`src/rtl/ulpb_sleep_ctrl_pkg.sv`:
```
`default_nettype none
// ============================================================================
//  Module   : ulpb_sleep_ctrl_pkg
//  Purpose  : Shared constants, state encoding and helpers for ulpb_sleep_ctrl
//  Revision : 1.0  initial release
// ============================================================================
package ulpb_sleep_ctrl_pkg;

    // Isolation levels shared with the wire controller
    localparam logic c_io_hold    = 1'b0;
    localparam logic c_io_release = 1'b1;

    localparam int c_def_step_cycles       = 1;
    localparam int c_def_pwr_settle_cycles = 4;
    localparam int c_def_cnt_w             = 4;

    typedef enum logic [2:0] {
        ST_ACTIVE = 3'd0,
        ST_S_ISO  = 3'd1,
        ST_S_RST  = 3'd2,
        ST_S_CLK  = 3'd3,
        ST_OFF    = 3'd4,
        ST_W_PWR  = 3'd5,
        ST_W_CLK  = 3'd6,
        ST_W_RST  = 3'd7
    } state_t;

    // Wake sources are only latched between isolation and power-off
    function automatic logic in_wake_window(input state_t s);
        return (s == ST_S_ISO) || (s == ST_S_RST) || (s == ST_S_CLK) || (s == ST_OFF);
    endfunction

endpackage
`default_nettype wire

```
`src/rtl/ulpb_sleep_ctrl_sync_edge.sv`:
```
`default_nettype none
// ============================================================================
//  Module   : ulpb_sleep_ctrl_sync_edge
//  Purpose  : 2-flop synchronizer with preset value; optional falling-edge
//             detect via a history flop, otherwise passes the synced level
//  Revision : 1.0  initial release
// ============================================================================
module ulpb_sleep_ctrl_sync_edge #(
    parameter logic RST_VAL = 1'b0,
    parameter bit   EDGE_EN = 1'b0
) (
    input  logic clk,
    input  logic rst_n,
    input  logic i_async,
    output logic o_event
);

    logic r_s1;
    logic r_s2;

    always_ff @(posedge clk or negedge rst_n) begin
        if (!rst_n) begin
            r_s1 <= RST_VAL;
            r_s2 <= RST_VAL;
        end else begin
            r_s1 <= i_async;
            r_s2 <= r_s1;
        end
    end

    generate
        if (EDGE_EN) begin : g_edge
            logic r_s3;
            always_ff @(posedge clk or negedge rst_n) begin
                if (!rst_n) begin
                    r_s3 <= RST_VAL;
                end else begin
                    r_s3 <= r_s2;
                end
            end
            assign o_event = r_s3 & ~r_s2;
        end else begin : g_level
            assign o_event = r_s2;
        end
    endgenerate

endmodule
`default_nettype wire

```
`src/rtl/ulpb_sleep_ctrl.sv`:
```
`default_nettype none
// ============================================================================
//  Module   : ulpb_sleep_ctrl
//  Purpose  : Power-sequencing FSM (isolate/reset/clock/power) for a bus node
//  Revision : 1.0  initial release
// ============================================================================
module ulpb_sleep_ctrl
    import ulpb_sleep_ctrl_pkg::*;
#(
    parameter int STEP_CYCLES       = c_def_step_cycles,
    parameter int PWR_SETTLE_CYCLES = c_def_pwr_settle_cycles,
    parameter int CNT_W             = c_def_cnt_w
) (
    input  logic       CLK,
    input  logic       RESETn,
    input  logic       SLEEP_REQ,
    input  logic       DIN,
    input  logic       EXTERNAL_INT,
    output logic       SLEEP,
    output logic       RELEASE_CLK,
    output logic       RELEASE_RST,
    output logic       RELEASE_ISO,
    output logic [1:0] WAKE_SRC
);

    localparam logic [CNT_W-1:0] c_step_last = CNT_W'(STEP_CYCLES - 1);
    localparam logic [CNT_W-1:0] c_pwr_last  = CNT_W'(PWR_SETTLE_CYCLES - 1);

    state_t           r_state;
    logic [CNT_W-1:0] r_cnt;
    logic             r_sleep;
    logic             r_rel_clk;
    logic             r_rel_rst;
    logic             r_rel_iso;
    logic [1:0]       r_wake;

    logic w_bus_ev;
    logic w_int_ev;
    logic w_wake_pend;
    logic w_step_done;
    logic w_pwr_done;

    ulpb_sleep_ctrl_sync_edge #(
        .RST_VAL (1'b1),
        .EDGE_EN (1'b1)
    ) u_sync_din (
        .clk     (CLK),
        .rst_n   (RESETn),
        .i_async (DIN),
        .o_event (w_bus_ev)
    );

    ulpb_sleep_ctrl_sync_edge #(
        .RST_VAL (1'b0),
        .EDGE_EN (1'b0)
    ) u_sync_int (
        .clk     (CLK),
        .rst_n   (RESETn),
        .i_async (EXTERNAL_INT),
        .o_event (w_int_ev)
    );

    assign w_wake_pend = (r_wake != 2'b00) | w_bus_ev | w_int_ev;
    assign w_step_done = (r_cnt == c_step_last);
    assign w_pwr_done  = (r_cnt == c_pwr_last);

    always_ff @(posedge CLK or negedge RESETn) begin
        if (!RESETn) begin
            r_state   <= ST_ACTIVE;
            r_cnt     <= '0;
            r_sleep   <= 1'b0;
            r_rel_clk <= 1'b1;
            r_rel_rst <= 1'b1;
            r_rel_iso <= c_io_release;
            r_wake    <= 2'b00;
        end else begin
            if (in_wake_window(r_state)) begin
                r_wake <= r_wake | {w_int_ev, w_bus_ev};
            end

            case (r_state)
                ST_ACTIVE: begin
                    if (SLEEP_REQ) begin
                        r_state   <= ST_S_ISO;
                        r_cnt     <= '0;
                        r_wake    <= 2'b00;
                        r_rel_iso <= c_io_hold;
                    end
                end
                ST_S_ISO: begin
                    if (w_step_done) begin
                        r_state   <= ST_S_RST;
                        r_cnt     <= '0;
                        r_rel_rst <= 1'b0;
                    end else begin
                        r_cnt <= r_cnt + 1'b1;
                    end
                end
                ST_S_RST: begin
                    if (w_step_done) begin
                        r_state   <= ST_S_CLK;
                        r_cnt     <= '0;
                        r_rel_clk <= 1'b0;
                    end else begin
                        r_cnt <= r_cnt + 1'b1;
                    end
                end
                ST_S_CLK: begin
                    if (w_step_done) begin
                        r_state <= ST_OFF;
                        r_cnt   <= '0;
                        r_sleep <= 1'b1;
                    end else begin
                        r_cnt <= r_cnt + 1'b1;
                    end
                end
                // A wake latched during power-down is serviced here, so OFF lasts one cycle
                ST_OFF: begin
                    if (w_wake_pend) begin
                        r_state <= ST_W_PWR;
                        r_cnt   <= '0;
                        r_sleep <= 1'b0;
                    end
                end
                ST_W_PWR: begin
                    if (w_pwr_done) begin
                        r_state   <= ST_W_CLK;
                        r_cnt     <= '0;
                        r_rel_clk <= 1'b1;
                    end else begin
                        r_cnt <= r_cnt + 1'b1;
                    end
                end
                ST_W_CLK: begin
                    if (w_step_done) begin
                        r_state   <= ST_W_RST;
                        r_cnt     <= '0;
                        r_rel_rst <= 1'b1;
                    end else begin
                        r_cnt <= r_cnt + 1'b1;
                    end
                end
                ST_W_RST: begin
                    if (w_step_done) begin
                        r_state   <= ST_ACTIVE;
                        r_cnt     <= '0;
                        r_rel_iso <= c_io_release;
                    end else begin
                        r_cnt <= r_cnt + 1'b1;
                    end
                end
                default: begin
                    r_state   <= ST_ACTIVE;
                    r_cnt     <= '0;
                    r_sleep   <= 1'b0;
                    r_rel_clk <= 1'b1;
                    r_rel_rst <= 1'b1;
                    r_rel_iso <= c_io_release;
                end
            endcase
        end
    end

    assign SLEEP       = r_sleep;
    assign RELEASE_CLK = r_rel_clk;
    assign RELEASE_RST = r_rel_rst;
    assign RELEASE_ISO = r_rel_iso;
    assign WAKE_SRC    = r_wake;

endmodule
`default_nettype wire

```
`config.mk`:
```
export PLATFORM = ihp-sg13g2
export DESIGN_NAME = ulpb_sleep_ctrl
export DESIGN_NICKNAME = d
export VERILOG_FILES = /design/src/rtl/ulpb_sleep_ctrl_pkg.sv /design/src/rtl/ulpb_sleep_ctrl_sync_edge.sv /design/src/rtl/ulpb_sleep_ctrl.sv
export SDC_FILE = /design/constraint.sdc
export NUM_CORES = 1
export LEC_CHECK = 0
export ABC_AREA = 0
export BUFFER_PORTS_ARGS = -buffer_cell sg13g2_buf_4
export CAP_MARGIN = 20
export CORE_UTILIZATION = 40
export DETAILED_ROUTE_END_ITERATION = 8
export PLACE_DENSITY = 0.72
export SLEW_MARGIN = 10
export SYNTH_ARGS = -nofsm -noshare
export SYNTH_HDL_FRONTEND = slang
export SYNTH_SLANG_ARGS = --single-unit
export TNS_END_PERCENT = 50
```
`constraint.sdc`:
```
create_clock -name CLK -period 1.1 [get_ports CLK]
set_input_delay 0.22 -clock CLK [delete_from_list [all_inputs] [get_ports CLK]]
set_output_delay 0.22 -clock CLK [all_outputs]
set_load 0.02 [all_outputs]
```
==> Word-level counts from Yosys, hierarchy flattened <==
Index checks and enable logic that the tools add are counted.
W data, S select, Z words.
{ "op_classes": {"n_addsub": 1, "n_eq_ne": 16, "n_mux": 26, "bitwise_logic": 5, "reduce_logical": 17} }
{ "op_table": {"columns": ["op", "count"], "rows": [
  ["$mux W3", 8],
  ["$pmux W3 S8", 1],
  ["$mux W4", 4],
  ["$ne A2 B2 Y1 const B", 8],
  ["$pmux W4 S4", 1],
  ["$eq A3 B3 Y1 const B", 4],
  ["$reduce_and A3 Y1", 4],
  ["$reduce_bool A2 Y1", 5],
  ["$pmux W1 S2", 4],
  ["$reduce_and A8 Y1", 1],
  ["$eq A3 B2 Y1 const B", 2],
  ["$mux W2", 3],
  ["$mux W1", 5],
  ["$reduce_or A5 Y1", 1],
  ["$add A4 B1 Y4 const B", 1],
  ["$eq A4 B2 Y1 const B", 1],
  ["$logic_not A4 Y1", 1],
  ["$eq A3 B1 Y1 const B", 1],
  ["$logic_not A3 Y1", 1],
  ["$logic_or A1 B1 Y1", 3],
  ["$or A1 B1 Y1", 2],
  ["$or A2 B2 Y2", 1],
  ["$reduce_and A2 Y1", 1],
  ["$and A1 B1 Y1", 1],
  ["$not A1 Y1", 1]
]} }
{ "totals": {"regBits": 18, "inputBits": 5, "output_inout_bits": 6, "elab_cells": 77} }

==> Longest topological paths before layout <==
Gate-level depths: netlist of run 1.
{ "logic_depth": {"ltp_word": 7, "ltp_mapped": 5, "depth_no_buf": 4} }

==> Hierarchy <==
Synthesis of run 1 repeated with hierarchy kept, for this count alone.
{ "unflattened": {"cells_unflattened": 89, "area_unflattened_um2": 1562.0} }
{ "by_module_without_submodules": {"columns": ["mod", "n_inst", "cells_per_inst", "area_per_inst_um2", "seq_area_each_um2"], "rows": [
  ["ulpb_sleep_ctrl", 1, 82, 1298.9, 636.9],
  ["ulpb_sleep_ctrl_sync_edge at u_sync_din", 1, 5, 165.1, 147.0],
  ["ulpb_sleep_ctrl_sync_edge at u_sync_int", 1, 2, 98.0, 98.0]
]} }

==> Least setup slack after synthesis of run 1 <==
OpenSTA, ideal clock, no wires.
{ "synth_path": {"path_type": "reg2reg", "start": "register r_cnt[2]", "end": "register r_sleep (netlist: SLEEP)", "setup_ps": 127, "t_arrival_ps": 836, "required_ps": 973, "path_slack_ps": 138, "path_stages_with_launch": 5, "path_buffers": 0, "period_less_slack_ps": 962, "cell_sequence": "dfrbpq_1 -> nor4_2 -> nand3_1 -> nor2b_1 -> o21ai_1"} }
{ "synth_between": {"elab_chain_cells": 3} }
{ "synth_lines": {"columns": ["element", "line", "text"], "rows": [
  ["start, declared", "ulpb_sleep_ctrl.sv:30", "logic [CNT_W-1:0] r_cnt;"],
  ["start signal, assigned", "ulpb_sleep_ctrl.sv:96", "r_cnt <= r_cnt + 1'b1;"],
  ["start signal, assigned", "ulpb_sleep_ctrl.sv:105", "r_cnt <= r_cnt + 1'b1;"],
  ["start signal, assigned", "ulpb_sleep_ctrl.sv:114", "r_cnt <= r_cnt + 1'b1;"],
  ["$logic_not A4 Y1", "ulpb_sleep_ctrl.sv:64", "assign w_step_done = (r_cnt == c_step_last);"],
  ["$ne A2 B2 Y1 (no line)", null, null],
  ["$reduce_and A3 Y1 (no line)", null, null],
  ["end signal, assigned", "ulpb_sleep_ctrl.sv:71", "r_sleep <= 1'b0;"],
  ["end signal, assigned", "ulpb_sleep_ctrl.sv:112", "r_sleep <= 1'b1;"],
  ["end signal, assigned", "ulpb_sleep_ctrl.sv:122", "r_sleep <= 1'b0;"],
  ["end, declared", "ulpb_sleep_ctrl.sv:31", "logic r_sleep;"]
]} }
Every way passes these cells.
A chain may end at the register's enable or synchronous reset.

==> Worst setup path after layout of run 1 <==
{ "layout_path": {"start": "register r_state[0]", "end": "register r_cnt[2]"} }
{ "layout_between": {"elab_chain_cells": 3, "word_cells_on_any_way": 13, "classes_between": "eq/ne: 9; mux: 1; reduce/logical: 3"} }
{ "layout_lines": {"columns": ["element", "line", "text"], "rows": [
  ["start, declared", "ulpb_sleep_ctrl.sv:29", "state_t r_state;"],
  ["start signal, assigned", "ulpb_sleep_ctrl.sv:69", "r_state <= ST_ACTIVE;"],
  ["start signal, assigned", "ulpb_sleep_ctrl.sv:84", "r_state <= ST_S_ISO;"],
  ["start signal, assigned", "ulpb_sleep_ctrl.sv:92", "r_state <= ST_S_RST;"],
  ["$eq A3 B1 Y1, or another cell as far along", "ulpb_sleep_ctrl.sv:81", "case (r_state)"],
  ["$reduce_or A5 Y1 (no line) / $ne A2 B2 Y1 (equally long branches)", null, null],
  ["$pmux W4 S4 / $reduce_and A2 Y1 (equally long branches)", null, null]
]} }
Parallel ways exist; a longest one is shown, timed or not.

==> results_dict.tcl, run 1 <==
set metrics [dict create \
    reg2reg_slack_ps 110 \
    yosys-mux-area-fraction 0.0341 \
    first_global_vias 715 \
    seq_area_frac_synth 0.552 \
    fin_crit_ps 987 \
    crit_end "r_cnt[2]" \
    gr-total-overflow 0 \
    synthSimpleGateAreaFrac 0.217 \
    taps 0 \
    synth-seq-cells 18 \
    tritoncts "built" \
    initial_core_util 0.420 \
    dp_slack_ps 102 \
    clock-sinks 18 \
    routed-wl-metal3_um 945 \
    clk_path_buf_depth 2 \
    powerDensity_nw_per_um2 1200 \
    cts_setup_buffers 0 \
    insertion_delay_ps 190 \
    grt_max_degree 9 \
    wl_per_cell_um 20.7 \
    final_nets 122 \
    yosysUniqueCellTypes 22 \
    worst_pin_slew_ps 242 \
    seqCellArea_um2 882 \
    rsz0062_at_grt "false" \
    clock-root-buffer "buf_2" \
    numCtsBuffers 5 \
    path_cells "or2_1 > nor2_1 > a221oi_1 > mux2_1" \
    coreArea_um2 3800 \
    die_w_um 98.2 \
    fin_util 0.487 \
    io_buffers 10 \
    outcome "finished clean" \
    critPathLaunchType "register" \
    vias 693 \
    grt_pass1_wl_um 4060 \
    cp_slowest_stage_delay_ps 260 \
    timing.final.hold_violations 0 \
    slew_headroom 0.903 \
    ant_nets 0 \
    fin_setup_tns_ps 0 \
    routed_wl_um 2420 \
    crit_start "r_state[0]" \
    drv_cap 0 \
    syn_inst 93 \
    fillers 221 \
    vdd_drop_max_v 0.00729 \
    antenna_found_initial 0 \
    area_delta_synth_final_pct 15.9 \
    setup_ws_ps 113 \
    h-tree-depth 2 \
    required_ps 1180 \
    drive_above_1_share 0.162 \
    crit_path_end_kind "register" \
    fmax_mhz 1010 \
    fin_crit_sh 0.897 \
    multi_input_area_um2 659 \
    path_clk_slew_ps 60 \
    wl_metal2_um 1430 \
    io_pins 11 \
    first_iter_violations 48 \
    ys_warn_count 1 \
    reg2reg_to "r_cnt[2]" \
    critPathMaxFanout 8 \
    drtPass1Iterations 4 \
    synth_compound_area_frac 0.138 \
    drv_fanout 0 \
    gp_routability_congestion 0.436 \
    vias_per_cell 5.92 \
    path_class "register to register" \
    synth_comb_area_leader "simple AND/OR/NAND/NOR gates" \
    synth.cell_area_um2 1600 \
    grt_use_total 0.0415 \
    routed-wl-metal4_um 51 \
    die_h_um 98.2 \
    hold_path_class "input port to register" \
    place_hpwl_um 1830 \
    fp-row-count 16 \
    drv_slew 0 \
    syn_avg_cell_area_um2 17.2 \
    total_leakage_power_uw 0.132 \
    reg2reg_from "r_state[0]" \
    cp_slowest_cell "dfrbpq_1" \
    drc 0 \
    synth.net_count 98 \
    dieArea_um2 9650 \
    arrival_ps 1070 \
    diodes 0 \
    skew_ps 5.47 \
    worst_r2r_path_depth 4 \
    synth_xor_area_frac 0.0182 \
    setup_viol_count_final 0 \
]
-- synthesized netlist by cell type --
cell type	instances	area share
buf_4	1	0.0091
a21o_1	3	0.024
nand2_1	7	0.032
dfrbpq_1	18	0.55
nor2b_1	4	0.023
nand2b_1	6	0.034
and4_2	1	0.010
o21ai_1	5	0.028
buf_1	1	0.0045
a221oi_1	2	0.018
a21oi_1	12	0.068
nand3b_1	1	0.0079
mux2_1	3	0.034
nor4_2	1	0.014
nand3_1	5	0.028
nand4_1	2	0.014
nor3_1	1	0.0057
nor2_1	7	0.032
or2_1	1	0.0057
inv_1	8	0.027
xnor2_1	2	0.018
and2_1	2	0.011
-- kinds of logic after synthesis --
group / count (synthesis)
AOI/OAI and AO/OA: 22
DFF: 18
muxes: 3
and+or+nand+nor: 38
buffers and inverters: 10
xor gates and xnor gates: 2
-- repair_timing --
action                                  in CTS  in global routing
gates resized for setup                      0                  2
hold buffers                                 0                  0
endpoints found under the setup margin       0                  1
-- power by group --
group          internal [uW]  switching, uW
Clock                   95.7            145
Sequential              1140            139
Combinational            363            338
-- through the flow --
stage	hold slack [ps]	std cells	area (um^2)	power [uW]
detailed placement	185	110	1790	1990
global route	88.6	117	1850	2370
CTS	109	117	1840	2220
floorplan	184	93	1600	1760
global placement	185	110	1790	1970
finish	113	117	1850	2220
-- critical path: cells and delay by family, from the launching register on --
kind	cells	cell delay, ps
AOI/OAI and AO/OA	1	170
muxes	1	130
and+or+nand+nor	2	310
DFF	1	260
-- final cells by class --
type / instances / area share
Sequential cell: 18 / 0.476
Clock inverter: 2 / 0.00588
Clock buffer: 5 / 0.0245
Inverter: 8 / 0.0235
Multi-Input combinational cell: 65 / 0.356
Timing Repair Buffer: 19 / 0.115
-- registers in the layout, summed over array words and instances, names as in the netlist --
| name | count |
|---|---|
| r_cnt | 4 |
| WAKE_SRC | 2 |
| u_sync_int.r_s1 | 1 |
| r_state | 3 |
| u_sync_din.r_s2 | 1 |
| RELEASE_ISO | 1 |
| u_sync_int.o_event | 1 |
| RELEASE_RST | 1 |
| u_sync_din.r_s1 | 1 |
| u_sync_din.g_edge.r_s3 | 1 |
| RELEASE_CLK | 1 |
| SLEEP | 1 |
-- worst min path at each step --
stage,endpoint,cells past startpoint,from,slack (ps)
2_1_floorplan,u_sync_din.r_s2,0,u_sync_din.r_s1,180
3_3_place_gp,u_sync_int.o_event,0,u_sync_int.r_s1,190
3_5_place_dp,u_sync_int.o_event,0,u_sync_int.r_s1,190
4_1_cts,u_sync_int.r_s1,1,EXTERNAL_INT,110
5_1_grt,u_sync_int.r_s1,1,EXTERNAL_INT,90
6_report,u_sync_int.r_s1,1,EXTERNAL_INT,110
-- placed cells by master, fill, tap and decap left out --
cell type / count
a21o_1: 3
a21oi_1: 12
a221oi_1: 2
and2_1: 2
and4_2: 1
buf_1: 8
buf_2: 6
buf_4: 10
dfrbpq_1: 18
inv_1: 10
mux2_1: 3
nand2_1: 7
nand2b_1: 6
nand3_1: 5
nand3b_1: 1
nand4_1: 2
nor2_1: 7
nor2b_1: 4
nor3_2: 1
nor4_2: 1
o21ai_1: 5
or2_1: 1
xnor2_1: 2
-- per-layer routing --
metal | vias up | part of all wire | GRT usage
Metal1 | 381 | - | -
Metal2 | 302 | 0.59 | 0.114
Metal3 | 10 | 0.39 | 0.0576
Metal4 | 0 | 0.021 | 0.00207
Metal5 | - | 0 | 0
Power figures use the tool's default switching activity.
==> run 2: changes to the inputs <==
- SYNTH_HIERARCHICAL: not set -> 1
==> run 2 against run 1 <==
Largest power group unchanged. Sequential share of layout area is 2.5 points higher. Hold slack better by 5.5 ps. Critical endpoint is now r_cnt[3]. Sequential cell count stayed put. Critical path type unchanged. Final cell count is 7.7% lower. Non-clock buffer count is 4 lower. Utilization is 1.7 points lower.
==> results_dict.tcl, run 2 <==
set metrics [dict create \
    synth.net_count 94 \
    dp_slack_ps 97.0 \
    clk_path_buf_depth 2 \
    drv_fanout 0 \
    yosysMostFrequentCell "dfrbpq_1" \
    vdd_drop_max_v 0.00723 \
    yosysUniqueCellTypes 24 \
    final_nets 113 \
    vias_per_cell 6.06 \
    required_ps 1170 \
    wl_per_cell_um 21.2 \
    area_delta_synth_final_pct 12.8 \
    setup_ws_ps 88.9 \
    drc 0 \
    final_cell_mix "dfrbpq_1 (18), inv_1 (10), nand2_1 (10), buf_4 (10)" \
    synth_area_leaders "dfrbpq_1 (56%), nand2_1 (4.6%), a22oi_1 (4.2%)" \
    gr-usage-metal3 0.0613 \
    intPower_uw 1550 \
    hold_path_class "input port to register" \
    drive_above_1_share 0.222 \
    crit_end "r_cnt[3]" \
    powerDensity_nw_per_um2 1230 \
    use_metal2 0.0948 \
    power_uw 2160 \
    grt_util_metal4 0 \
    timing.final.hold_violations 0 \
    fin_setup_tns_ps 0 \
    fmax_mhz 989 \
    gp_routability_congestion 0.459 \
    initial_core_util 0.417 \
    grt_max_degree 9 \
    p_switching_uw 614 \
    cts_setup_buffers 0 \
    drv_slew 0 \
    largest_reg_flops 4 \
    slew_headroom 0.905 \
    io_pins 11 \
    drv_cap 0 \
    clock-sinks 18 \
    timing.hold.ws_ps 119 \
    largest-register "r_cnt" \
    worst_r2r_path_depth 5 \
    synth.cell_area_um2 1560 \
    crit_path_end_kind "register" \
    gr-total-overflow 0 \
    path_class "register to register" \
    syn_inst 89 \
    fin_crit_ps 1010 \
    seq_area_frac_synth 0.565 \
    first_global_vias 640 \
    skew_ps 8.82 \
    cts_resized 0 \
    total_leakage_power_uw 0.132 \
    arrival_ps 1080 \
    reg2reg_from "u_sync_din/r_s2" \
    dieArea_um2 9510 \
    critPathLaunchType "register" \
    synth-seq-cells 18 \
    synthDominantCellAreaShare 0.565 \
    crit_start "u_sync_din/r_s2" \
    numCtsBuffers 5 \
    synthFlopType "dfrbpq_1" \
    synthTopCellsByCount "dfrbpq_1 (18), nand2_1 (10), inv_1 (8)" \
    ant_nets 0 \
    vias 654 \
    reg2reg_to "r_cnt[3]" \
    reg2reg_slack_ps 90 \
    clkPwrFrac 0.111 \
    postCtsHoldBufs 0 \
    syn_avg_cell_area_um2 17.6 \
    taps 0 \
    die_w_um 97.5 \
    drtPass1Iterations 4 \
    p_comb_frac 0.291 \
    die_h_um 97.5 \
    fp-row-count 16 \
    setup_viol_count_final 0 \
    h-tree-depth 2 \
    seqPwrFrac 0.598 \
    outcome "finished clean" \
    diodes 0 \
    rsz0062_at_grt "false" \
    coreArea_um2 3740 \
    insertion_delay_ps 190 \
    synth_top_area_cell "dfrbpq_1" \
    grt_pass1_wl_um 3730 \
    first_iter_violations 76 \
    tritoncts "built" \
    layout_commonest_cell "dfrbpq_1" \
    fin_crit_sh 0.919 \
    clock-root-buffer "buf_2" \
    place_hpwl_um 1730 \
    path_clk_slew_ps 50 \
    worst_pin_slew_ps 239 \
    ys_warn_count 5 \
    routed_wl_um 2290 \
    swShare 0.284 \
    grt_use_total 0.0379 \
    antenna_found_initial 0 \
    top_usage_layer "Metal2" \
    critPathMaxFanout 5 \
    io_buffers 10 \
]
## run 2: changes by cell type after synthesis, moves of 2 or more
cell | before | now
a21oi_1 | 12 | 6
a22oi_1 | 0 | 6
mux2_1 | 3 | 0
nand2_1 | 7 | 10
nor2b_1 | 4 | 1
a221oi_1 | 2 | 0
and2_1 | 2 | 0
nand2b_1 | 6 | 4
nand4_1 | 2 | 0
nor2_1 | 7 | 5
nor3_1 | 1 | 3
or3_2 | 0 | 2
## run 2: area by class of cell
type / count / area, um^2
Multi-Input combinational cell: 60 / 597
Inverter: 8 / 43.5
Clock inverter: 2 / 10.9
Sequential cell: 18 / 882
Fill cell: 223 / 1980
Timing Repair Buffer: 15 / 183
Clock buffer: 5 / 45.4
## run 2: power groups by stage
| stage | logic [uW] | registers, uW | clock network [uW] |
|---|---|---|---|
| CTS | 634 | 1290 | 247 |
| global route | 699 | 1320 | 273 |
| finish | 629 | 1290 | 239 |
| floorplan | 464 | 1280 | 0 |
| global placement | 613 | 1300 | 0 |
| detailed placement | 629 | 1300 | 0 |
## run 2: critical path, stage by stage (launching register included)
cell,delay (ps)
dfrbpq_1,180
nor2b_2,90
nor4_2,170
a21oi_1,210
o21ai_1,120
a21o_1,120
## run 2: routing by layer
metal | vias up | wire length [um]
Metal1 | 351 | -
Metal2 | 297 | 1230
Metal3 | 6 | 1030
Metal4 | 0 | 26
Metal5 | - | 0
## run 2: how the worst min path moves through the flow
| stage | from | to | slack [ps] | cells past startpoint |
|---|---|---|---|---|
| floorplan | u_sync_din/r_s1 | u_sync_din/r_s2 | 180 | 0 |
| global placement | u_sync_int/r_s1 | u_sync_int/o_event | 180 | 0 |
| detailed placement | u_sync_int/r_s1 | u_sync_int/o_event | 180 | 0 |
| CTS | EXTERNAL_INT | u_sync_int/r_s1 | 110 | 1 |
| global route | EXTERNAL_INT | u_sync_int/r_s1 | 100 | 1 |
| finish | EXTERNAL_INT | u_sync_int/r_s1 | 120 | 1 |
## run 2: logic make-up (layout without fill, tap and decap cells)
logic type	after synthesis	after routing	synth area share
AOI/OAI and AO/OA	21	21	0.136
xor gates and xnor gates	1	1	0.00929
buffers and inverters	11	30	0.0534
DFF	18	18	0.565
and+or+nand+nor	38	38	0.237
## run 2: stage by stage
stage	cell area, um^2	instances	utilization
after floorplan	1560	89	-
after global placement	1710	101	0.455
after detailed placement	1710	101	0.455
after CTS	1760	108	0.470
after global routing	1760	108	0.470
final	1760	108	0.470
